**src/rtl/lfsr_rand_gen.sv**
```systemverilog
// rtl/lfsr_rand_gen.sv - on-request LFSR random generator with rejection sampling and lockup recovery
module lfsr_rand_gen #(
    parameter int                WIDTH        = 6,
    parameter logic [WIDTH-1:0]  TAPS         = 6'b000011,
    parameter logic [WIDTH-1:0]  DEFAULT_SEED = 6'b000001,
    parameter int                STEPS        = 1,
    parameter longint unsigned   LIMIT        = 64
) (
    input  logic             clock,
    input  logic             reset,
    input  logic             load,
    input  logic [WIDTH-1:0] seed,
    input  logic             req,
    input  logic             free_run,
    output logic [WIDTH-1:0] out,
    output logic             valid,
    output logic             busy,
    output logic             lockup_err
);

    localparam int CW = $clog2(STEPS + 1);
    localparam logic [WIDTH:0] LIMIT_W = (WIDTH + 1)'(LIMIT);
    localparam logic [CW-1:0] STEPS_W = CW'(STEPS);

    // Parameter sanity: a bad combination could make a draw never terminate.
    if (WIDTH < 2 || WIDTH > 32) begin : g_bad_width
        $error("lfsr_rand_gen: WIDTH must be 2..32");
    end
    if (STEPS < 1) begin : g_bad_steps
        $error("lfsr_rand_gen: STEPS must be >= 1");
    end
    if (LIMIT < 2 || LIMIT > (64'd1 << WIDTH)) begin : g_bad_limit
        $error("lfsr_rand_gen: LIMIT must be 2..2^WIDTH");
    end
    if (TAPS == '0) begin : g_bad_taps
        $error("lfsr_rand_gen: TAPS must be nonzero");
    end
    if (DEFAULT_SEED == '0) begin : g_bad_seed
        $error("lfsr_rand_gen: DEFAULT_SEED must be nonzero");
    end
    if (longint'(DEFAULT_SEED) >= LIMIT) begin : g_bad_seed_limit
        $error("lfsr_rand_gen: DEFAULT_SEED must be below LIMIT");
    end

    typedef enum logic {IDLE, STEP} fsm_t;

    fsm_t             fsm_q, fsm_d;
    logic [WIDTH-1:0] state_q, state_d;
    logic [WIDTH-1:0] out_d;
    logic             valid_d;
    logic             lockup_d;
    logic [CW-1:0]    cnt_q, cnt_d;

    logic             fb;
    logic [WIDTH-1:0] raw_next;
    logic             raw_zero;
    logic [WIDTH-1:0] nxt;
    logic             accept;
    logic             last_step;

    // One LFSR step from the current state, with all-zero replaced by the default seed.
    always_comb begin
        fb        = ^(state_q & TAPS);
        raw_next  = {fb, state_q[WIDTH-1:1]};
        raw_zero  = (raw_next == '0);
        nxt       = raw_zero ? DEFAULT_SEED : raw_next;
        accept    = ({1'b0, nxt} < LIMIT_W);
        last_step = (cnt_q <= CW'(1));
    end

    // FSM state register.
    always_ff @(posedge clock or posedge reset) begin
        if (reset) begin
            fsm_q <= IDLE;
        end else begin
            fsm_q <= fsm_d;
        end
    end

    // FSM next state: load aborts anything, a draw ends only on an accepted value.
    always_comb begin
        fsm_d = fsm_q;
        case (fsm_q)
            IDLE: begin
                if (!load && req) begin
                    fsm_d = STEP;
                end
            end
            STEP: begin
                if (load) begin
                    fsm_d = IDLE;
                end else if (last_step && accept) begin
                    fsm_d = IDLE;
                end
            end
            default: fsm_d = IDLE;
        endcase
    end

    // FSM outputs: busy is simply "a draw is in flight".
    always_comb begin
        busy = (fsm_q == STEP);
    end

    // Datapath next values: LFSR state, step counter, result and sticky lockup flag.
    always_comb begin
        state_d  = state_q;
        cnt_d    = cnt_q;
        out_d    = out;
        valid_d  = 1'b0;
        lockup_d = lockup_err;
        if (load) begin
            state_d = (seed == '0) ? DEFAULT_SEED : seed;
            cnt_d   = '0;
        end else begin
            case (fsm_q)
                IDLE: begin
                    if (req) begin
                        cnt_d = STEPS_W;
                    end else if (free_run) begin
                        state_d  = nxt;
                        lockup_d = lockup_err | raw_zero;
                    end
                end
                STEP: begin
                    state_d  = nxt;
                    lockup_d = lockup_err | raw_zero;
                    cnt_d    = (cnt_q == '0) ? '0 : cnt_q - CW'(1);
                    if (last_step && accept) begin
                        out_d   = nxt;
                        valid_d = 1'b1;
                    end
                end
                default: ;
            endcase
        end
    end

    // Datapath registers.
    always_ff @(posedge clock or posedge reset) begin
        if (reset) begin
            state_q    <= DEFAULT_SEED;
            cnt_q      <= '0;
            out        <= '0;
            valid      <= 1'b0;
            lockup_err <= 1'b0;
        end else begin
            state_q    <= state_d;
            cnt_q      <= cnt_d;
            out        <= out_d;
            valid      <= valid_d;
            lockup_err <= lockup_d;
        end
    end

endmodule

```
**config.mk**
```make
export PLATFORM = ihp-sg13g2
export DESIGN_NAME = lfsr_rand_gen
export DESIGN_NICKNAME = d
export VERILOG_FILES = /design/src/rtl/lfsr_rand_gen.sv
export SDC_FILE = /design/constraint.sdc
export NUM_CORES = 1
export LEC_CHECK = 0
export BUFFER_PORTS_ARGS = -buffer_cell sg13g2_buf_2
export CELL_PAD_IN_SITES_DETAIL_PLACEMENT = 0
export CELL_PAD_IN_SITES_GLOBAL_PLACEMENT = 2
export CORE_AREA = 20 20 83 86
export CTS_CLUSTER_DIAMETER = 40
export DETAILED_ROUTE_END_ITERATION = 12
export DIE_AREA = 0 0 103 106
export PLACE_DENSITY_LB_ADDON = 0.08
export SKIP_CTS_REPAIR_TIMING = 1
export SLEW_MARGIN = 20
export SYNTH_ARGS = -nofsm -noshare
export SYNTH_HDL_FRONTEND = slang
export SYNTH_SLANG_ARGS = --single-unit
```
**constraint.sdc**
```tcl
create_clock -name clock -period 0.8 [get_ports clock]
set_input_delay 0.12 -clock clock [delete_from_list [all_inputs] [get_ports clock]]
set_output_delay 0.12 -clock clock [all_outputs]
set_load 0.005 [all_outputs]
```
==> results of run 1 <==
[cells by family after synthesis]
family / count (synthesis) / synth area share (%)
mux: 15 / 22.3
compound gates: 3 / 2.53
simple gates: 14 / 11.9
xor+xnor: 1 / 1.19
buf+inv: 4 / 1.93
flops: 15 / 60.2
[registers in the layout, summed over array words and instances, names as in the netlist]
name        cells
valid           1
out             6
lockup_err      1
state_q         6
busy            1
[layout make-up]
cell class / instances / share of cell area, %
Sequential cell: 15 / 46.9
Multi-Input combinational cell: 33 / 30.3
Timing Repair Buffer: 33 / 18.6
Clock buffer: 5 / 2.89
Inverter: 3 / 1.04
Clock inverter: 1 / 0.346
[cell usage after synthesis (all sizes together)]
| library cell | instances |
|---|---|
| xnor2 | 1 |
| nor4 | 2 |
| o21ai | 2 |
| inv | 3 |
| nand3 | 2 |
| nor2 | 1 |
| dfrbpq | 15 |
| or4 | 1 |
| and2 | 2 |
| nor2b | 1 |
| nand3b | 2 |
| mux2 | 15 |
| a21o | 1 |
| nor3 | 1 |
| buf | 1 |
| nand2b | 2 |
[cell usage in the layout (no fill, tap or decap)]
| master | count |
|---|---|
| a21o_1 | 1 |
| and2_1 | 1 |
| and2_2 | 1 |
| buf_1 | 12 |
| buf_2 | 25 |
| buf_8 | 1 |
| dfrbpq_1 | 14 |
| dfrbpq_2 | 1 |
| inv_1 | 4 |
| mux2_1 | 15 |
| nand2b_1 | 2 |
| nand3_1 | 2 |
| nand3b_1 | 2 |
| nor2_1 | 1 |
| nor2b_2 | 1 |
| nor3_1 | 1 |
| nor4_1 | 1 |
| nor4_2 | 1 |
| o21ai_1 | 2 |
| or4_1 | 1 |
| xnor2_1 | 1 |
[layer usage]
layer   vias up  routed length [µm]  track usage, %
Metal1      276                   -               -
Metal2      205                1060            7.68
Metal3        4                1110            5.46
Metal4        0                   2               0
Metal5        -                   0               0
[worst paths after layout]
| path | startpoint | end | slack (ps) | depth (start not counted) |
|---|---|---|---|---|
| setup / recovery | busy | state_q[4] | 30 | 3 |
| hold / removal | seed[1] | state_q[1] | 130 | 2 |
| setup reg to reg | busy | state_q[4] | 30 | 3 |
| hold reg to reg | lockup_err | lockup_err | 290 | 1 |
| max in group asynchronous | reset | out[5] | 390 | 3 |
| min in group asynchronous | reset | out[3] | 260 | 2 |
[critical path, cell delays in order, from the launching register on]
cell      delay [ps]
dfrbpq_2         200
nor2b_2          140
mux2_1           210
mux2_1           110
[through the flow]
stage / power, W / std cells
detailed placement: 0.00158 / 83
global route: 0.00195 / 90
CTS: 0.00186 / 89
global placement: 0.00158 / 83
floorplan: 0.00141 / 52
finish: 0.00185 / 90
[where the power goes]
part | internal [W] | total [W] | switching [W]
clock network | 0.000127 | 0.000288 | 0.000161
registers | 0.00120 | 0.00125 | 0.0000467
logic | 0.000199 | 0.000313 | 0.000115
==> results.md, run 1 <==
- Layout area overhead: 28.7%
- WS Path Type: flop to flop
- Slew margin rel.: 93.5%
- DR iter-0 viols: 19
- Register Area: 737 µm²
- Final Max Tran Viols: 0
- Setup violations, final: 0
- CTS tree: built
- Crit path DAT: 840 ps
- Vias in the first global route: 560
- Clock transition at path regs: 50 ps
- Worst hold path class: input port to flop
- CP Launch Type: flop
- IO buf count: 19
- Synth Cell Area: 1220 µm²
- Worst clock skew: 5.57 ps
- Io pins: 20
- FMAX: 1290 MHz
- Area of the multi-input gates: 475 µm²
- Post-DP HPWL: 1760 µm
- Core Footprint: 3770 µm²
- Synth Instances: 52
- Global-route wire length before repair: 3530 µm
- CP Data Required Time: 870 ps
- Root Buffer: buf_2
- Top cell type's share of synthesized area: 60.2%
- Finished Cell Area: 1570 µm²
- Die width: 103 µm
- Clock buffer count from CTS: 5
- Crit end category: flop
- TNS Setup: 0 ps
- RSZ-0062 raised after global routing: yes
- First-pass DRT Iterations: 4
- Final nets: 102
- Layout cell share with drive strength beyond 1: 33.3%
- Largest net degree at the start of global routing: 9
- Initial core utilization: 32.4%
- Initial antenna violation count: 0
- Tot GR Track Use: 3.21%
- Max clock buf depth: 2
- Power per standard cell area: 1180 nW/µm²
- LEAKAGE: 147 nW
- Yosys Warn Count: 1
- Min setup slack post-route: 27.5 ps
- Post-synth cell types: 16
- DR vias: 485
- Diodes inserted: 0
- Chip height: 106 µm
- FILL cells: 233
- Maximum vdd drop: 6430 µV
- Fin util: 41.6%
- FP Rows: 16
- Max-fanout violation count: 0
- #FFs+latches synth: 15
- Final Hold Viols: 0
- Post-Route WL: 2170 µm
- Tmin final: 772 ps
- Tcrit/Tclk final: 96.6%
- Tapcells: 0
- Clock Latency Late Sink: 180 ps
- Crit path max fanout: 6
- Area contributors post-synth: dfrbpq_1 60%, mux2_1 22%, nand3b_1 2.1%
- Die area: 10900 µm²
- Htree depth: 2
- Sink Count: 15
- Largest area contributor in the netlist: dfrbpq_1
- Dpl ws: -74.2 ps
- Final ANT Viol Nets: 0
- Syn nets: 63
- Mean post-synth cell area: 23.5 µm²
- DR vias/cell: 5.39
- Worst-margin pin slew: 163 ps
- Grt ovf: 0
- Max Cap Viol: 0
- Status: finished, final reports clean
- # DRC: 0
- Wire per inst: 24.1 µm
- Post-synthesis sequential area ratio: 60.2%
- Hold_ws: 135 ps
- Placed instance area: 1500 µm²
- RD Place Congestion: 0.508
Power figures use the tool's default switching activity.
==> run 2: changes to the inputs <==
- REMOVE_ABC_BUFFERS: unset -> 1
==> run 2 against run 1 <==
Sequential share of layout area up 0.94 points. Sequential cell count unchanged. Utilization down 0.82 points. Critical path type unchanged. Global-route usage down 0.067 points. Design area down 2.0%. Count of clock-buffer cells in the layout unchanged.
==> results.md, run 2 (same netlist as run 1, synthesis figures left out) <==
- # DRC: 0 (unchanged)
- DR vias: 478 (-1.4%)
- Worst-margin pin slew: 212 ps (+49.0 ps)
- WL Metal2: 991 µm (-6.3%)
- Tcrit/Tclk final: 97.1% (+0.56 points)
- Tapcells: 0 (unchanged)
- Tot GR Track Use: 3.14% (-0.067 points)
- Metal3 wire length: 1130 µm (+1.9%)
- RSZ-0062 raised after global routing: yes
- Htree depth: 2 (unchanged)
- Placed instance area: 1480 µm² (-1.6%)
- Worst hold path class: input port to flop
- Initial core utilization: 32.4% (unchanged)
- Commonest non-fill, non-tap cell in the layout: buf_2
- Io pins: 20 (unchanged)
- Dpl ws: -78.9 ps (-4.67 ps)
- TNS Setup: 0 ps (unchanged)
- Layout cell share with drive strength beyond 1: 33.0% (-0.38 points)
- Grt ovf: 0 (unchanged)
- Maximum vdd drop: 5200 µV (-19%)
- CP max stage cell: dfrbpq_2
- Final Max Tran Viols: 0 (unchanged)
- DR iter-0 viols: 7 (-12)
- First-pass DRT Iterations: 3 (-1)
- Max clock buf depth: 2 (unchanged)
- Setup violations, final: 0 (unchanged)
- Largest regs: out: 6 flops, state_q: 6 flops
- Core Footprint: 3770 µm² (unchanged)
- CTS tree: built
- Crit path max fanout: 6 (unchanged)
- Min setup slack post-route: 23.0 ps (-4.48 ps)
- DR vias/cell: 5.43 (+0.80%)
- LEAKAGE: 146 nW (-0.26%)
- Clock buffer count from CTS: 5 (unchanged)
- WS Path Type: flop to flop
- CP bufs+invs: 0 (unchanged)
- Tmin final: 777 ps (+4.48 ps)
- Final Total Pwr: 0.00184 W (-0.72%)
- Status: finished, final reports clean
- Final Hold Viols: 0 (unchanged)
- Root Buffer: buf_2
- Die width: 103 µm (unchanged)
- FMAX: 1290 MHz (-0.58%)
- IO buf count: 19 (unchanged)
- CP Data Required Time: 860 ps (about the same)
- CP Launch Type: flop
- Global-route wire length before repair: 3420 µm (-3.1%)
- Max Cap Viol: 0 (unchanged)
- Most frequent cells in the layout: 25 x buf_2, 15 x mux2_1, 14 x dfrbpq_1
- CP max stage delay: 210 ps (about the same)
- Crit path DAT: 840 ps (about the same)
- Crit-path cells: nor2b_2, mux2_1, mux2_1
- Crit end category: flop
- RD Place Congestion: 0.514 (+1.1%)
- Diodes inserted: 0 (unchanged)
- Power per standard cell area: 1190 nW/µm² (+1.3%)
- Vias in the first global route: 570 (+1.8%)
- Slew margin rel.: 91.6% (-2.0 points)
- Wire per inst: 24.2 µm (+0.20%)
- Fin util: 40.8% (-0.82 points)
- Post-Route WL: 2130 µm (-2.0%)
- Post-DP HPWL: 1730 µm (-1.7%)
- Layout area overhead: 26.2%
- Clock transition at path regs: 50 ps (about the same)
- Final nets: 100 (-2.0%)
- Largest net degree at the start of global routing: 9 (unchanged)
- Initial antenna violation count: 0 (unchanged)
- Worst clock skew: 4.71 ps (-0.859 ps)
- FP Rows: 16 (unchanged)
- Max-fanout violation count: 0 (unchanged)
- CP most frequent cell: mux2_1
- Wire length on Metal4: 5 µm (+150%)
- Chip height: 106 µm (unchanged)
- Delay-heaviest family, CP: multiplexers
- Sink Count: 15 (unchanged)
- Clock Latency Late Sink: 180 ps (about the same)
- Finished Cell Area: 1540 µm² (-2.0%)
- Die area: 10900 µm² (unchanged)
- Final ANT Viol Nets: 0 (unchanged)
-- run 2: cell count changes in the layout (fill, tap and decap cells not counted), sizes merged --
cell / change
buf: -2
-- run 2: worst paths after layout --
kind                       slack (ps)       start  cells past startpoint          to
setup reg to reg                   20        busy                      3  state_q[5]
min in group asynchronous         160       reset                      2      out[5]
max in group asynchronous         410       reset                      3       valid
hold reg to reg                   290  lockup_err                      1  lockup_err
hold / removal                    140     seed[1]                      2  state_q[1]
setup / recovery                   20        busy                      3  state_q[5]
-- run 2: final cells by class --
class | instances | area (µm²)
clock buffer | 5 | 45.4
sequential | 15 | 737
inverter | 3 | 16.3
fill | 240 | 2230
clock inverter | 1 | 5.44
multi-input combinational | 33 | 475
timing repair buffer | 31 | 261
-- run 2: through the flow --
step	instances	hold WS [ps]
floorplan	51	207
global placement	82	275
detailed placement	82	277
CTS	88	132
global route	88	116
finish	88	141
-- run 2: where the power goes --
| group | switching, W | total [W] | internal [W] |
|---|---|---|---|
| clock network | 0.000155 | 0.000282 | 0.000127 |
| logic | 0.000111 | 0.000304 | 0.000194 |
| registers | 0.0000487 | 0.00125 | 0.00120 |
-- run 2: routing by layer --
metal   GRT usage (%)  share of wire, %
Metal5              0                 0
Metal2           6.48                47
Metal4              0              0.24
Metal3           6.09                53
==> run 3: changes to the inputs <==
- CELL_PAD_IN_SITES_DETAIL_PLACEMENT: 0 -> 1
- PLACE_DENSITY_LB_ADDON: 0.08 -> 0.1
- clock period: 0.8 -> 0.95 ns (I/O delays scaled with it)
==> run 3 against run 2 <==
Clock skew decreased by 0.95 ps. Count of clock-buffer cells in the layout unchanged. Sequential cell count unchanged. Sequential share of layout area increased by 2.5 points. Wire length about the same. Register-to-register slack gained 90 ps. Total power fell by 17%. Hold slack worse by 29 ps. Fmax down 6.6%. Utilization fell by 2.1 points. Critical path type unchanged. Critical endpoint is now state_q[0]. Highest routed layer unchanged.
==> results.md, run 3 (same netlist as run 1, synthesis figures left out) <==
- Clock transition at path regs: 50 ps (about the same)
- Diodes inserted: 0 (unchanged)
- Post-Route WL: 2130 µm (about the same)
- Hold_ws: 112 ps (-29.1 ps)
- Clock Latency Late Sink: 180 ps (about the same)
- Sequential share of power: 69.5% (+1.4 points)
- Maximum vdd drop: 4410 µV (-15%)
- Crit-path cells: nor4_1, and2_1, or4_1, nand3_1
- Commonest non-fill, non-tap cell in the layout: buf_2
- Initial antenna violation count: 0 (unchanged)
- Gate power share: 14.8% (-1.8 points)
- Max clock buf depth: 2 (unchanged)
- TNS Setup: 0 ps (unchanged)
- First-pass DRT Iterations: 2 (-1)
- CP Launch Type: flop
- Net Switching: 0.000262 W (-17%)
- Die width: 103 µm (unchanged)
- CTS tree: built
- Initial core utilization: 32.4% (unchanged)
- Slew margin rel.: 91.7% (+0.14 points)
- # DRC: 0 (unchanged)
- Metal3 wire length: 1130 µm (about the same)
- Max-fanout violation count: 0 (unchanged)
- Grt ovf: 0 (unchanged)
- Sink Count: 15 (unchanged)
- Most frequent cells in the layout: 25 x buf_2, 15 x mux2_1, 15 x dfrbpq_1
- FMAX: 1200 MHz (-6.6%)
- Clock group share of total power: 15.7% (+0.3 points)
- Int Pwr: 0.00127 W (-17%)
- Power per standard cell area: 1050 nW/µm² (-12%)
- CP max stage delay: 210 ps (about the same)
- Crit path DAT: 900 ps (+60 ps)
- Register Area: 735 µm² (-0.25%)
- Post-DP HPWL: 1730 µm (unchanged)
- Worst clock skew: 3.76 ps (-0.954 ps)
- Chip height: 106 µm (unchanged)
- Wire per inst: 26.9 µm (+11%)
- Global-route wire length before repair: 3290 µm (-3.8%)
- Final ANT Viol Nets: 0 (unchanged)
- Layout cell share with drive strength beyond 1: 32.9% (-0.043 points)
- Crit end category: flop
- Core Footprint: 3770 µm² (unchanged)
- Worst-margin pin slew: 208 ps (-3.54 ps)
- RSZ-0062 raised after global routing: no
- LEAKAGE: 146 nW (+0.23%)
- DR vias: 450 (-5.9%)
- Io pins: 20 (unchanged)
- Htree depth: 2 (unchanged)
- WL Metal2: 994 µm (+0.30%)
- Largest net degree at the start of global routing: 9 (unchanged)
- Area of the multi-input gates: 463 µm² (-2.7%)
- Tcrit/Tclk final: 87.6% (-9.5 points)
- IO buf count: 19 (unchanged)
- Final Hold Viols: 0 (unchanged)
- Final nets: 91 (-9.0%)
- Crit path max fanout: 4 (-2)
- Wire length on Metal4: 3 µm (-40%)
- CP bufs+invs: 0 (unchanged)
- Min setup slack post-route: 118 ps (+94.8 ps)
- RD Place Congestion: 0.511 (-0.53%)
- Max Cap Viol: 0 (unchanged)
- CP max stage cell: dfrbpq_1
- Layout area overhead: 19.6%
- Tapcells: 0 (unchanged)
- FP Rows: 16 (unchanged)
- Status: finished, final reports clean
- Clock buffer count from CTS: 5 (unchanged)
- Tmin final: 832 ps (+55.2 ps)
- Die area: 10900 µm² (unchanged)
- WS Path Type: flop to flop
- FILL cells: 261 (+8.8%)
- Dpl ws: 35.7 ps (+115 ps)
- Largest regs: out: 6 flops, state_q: 6 flops
- DR iter-0 viols: 8 (+1)
- CP Data Required Time: 1010 ps (+150 ps)
- Sw frac: 17.1% (-0.018 points)
- Setup violations, final: 0 (unchanged)
- Delay-heaviest family, CP: simple AND/OR/NAND/NOR gates
- DR vias/cell: 5.70 (+4.9%)
- Final Max Tran Viols: 0 (unchanged)
- Worst hold path class: input port to flop
- Root Buffer: buf_2
- Tot GR Track Use: 2.98% (-0.16 points)
- Vias in the first global route: 497 (-13%)
-- run 3: cell types whose count changed in the layout (fill, tap and decap cells not counted) --
cell | before | now
and2_2 | 1 | 0
dfrbpq_1 | 14 | 15
nor4_2 | 1 | 0
and2_1 | 1 | 2
nor4_1 | 1 | 2
dfrbpq_2 | 1 | 0
buf_1 | 11 | 2
-- run 3: power by group through the flow --
stage / clock, W / combinational (W) / sequential [W]
after floorplan: 0 / 0.000122 / 0.00106
after global placement: 0 / 0.000234 / 0.00108
after detailed placement: 0 / 0.000235 / 0.00108
after CTS: 0.000248 / 0.000236 / 0.00107
after global routing: 0.000276 / 0.000252 / 0.00108
final: 0.000240 / 0.000227 / 0.00106
-- run 3: area by class of cell --
class	instances	area share [%]
Clock inverter	1	0.373
Sequential cell	15	50.3
Multi-Input combinational cell	33	31.7
Timing Repair Buffer	22	13.4
Inverter	3	1.12
Clock buffer	5	3.11
-- run 3: metrics by stage --
| stage | cell area [µm²] | instances | utilization (%) | total power [W] |
|---|---|---|---|---|
| floorplan | 1210 | 51 | - | 0.00119 |
| global placement | 1410 | 73 | 37.4 | 0.00131 |
| detailed placement | 1410 | 73 | 37.4 | 0.00131 |
| CTS | 1460 | 79 | 38.7 | 0.00155 |
| global route | 1460 | 79 | 38.7 | 0.00161 |
| finish | 1460 | 79 | 38.7 | 0.00153 |
-- run 3: final timing paths --
check	cells past startpoint	to	from	slack, ps
max in group asynchronous	3	out[2]	reset	530
hold / removal	2	busy	req	110
hold reg to reg	1	lockup_err	lockup_err	290
setup / recovery	4	state_q[0]	state_q[5]	120
min in group asynchronous	3	lockup_err	reset	400
setup reg to reg	4	state_q[0]	state_q[5]	120
-- run 3: per-layer routing --
metal / GRT usage, % / share of wire, %
Metal2: 6.90 / 47
Metal3: 5.23 / 53
Metal4: 0 / 0.14
Metal5: 0 / 0
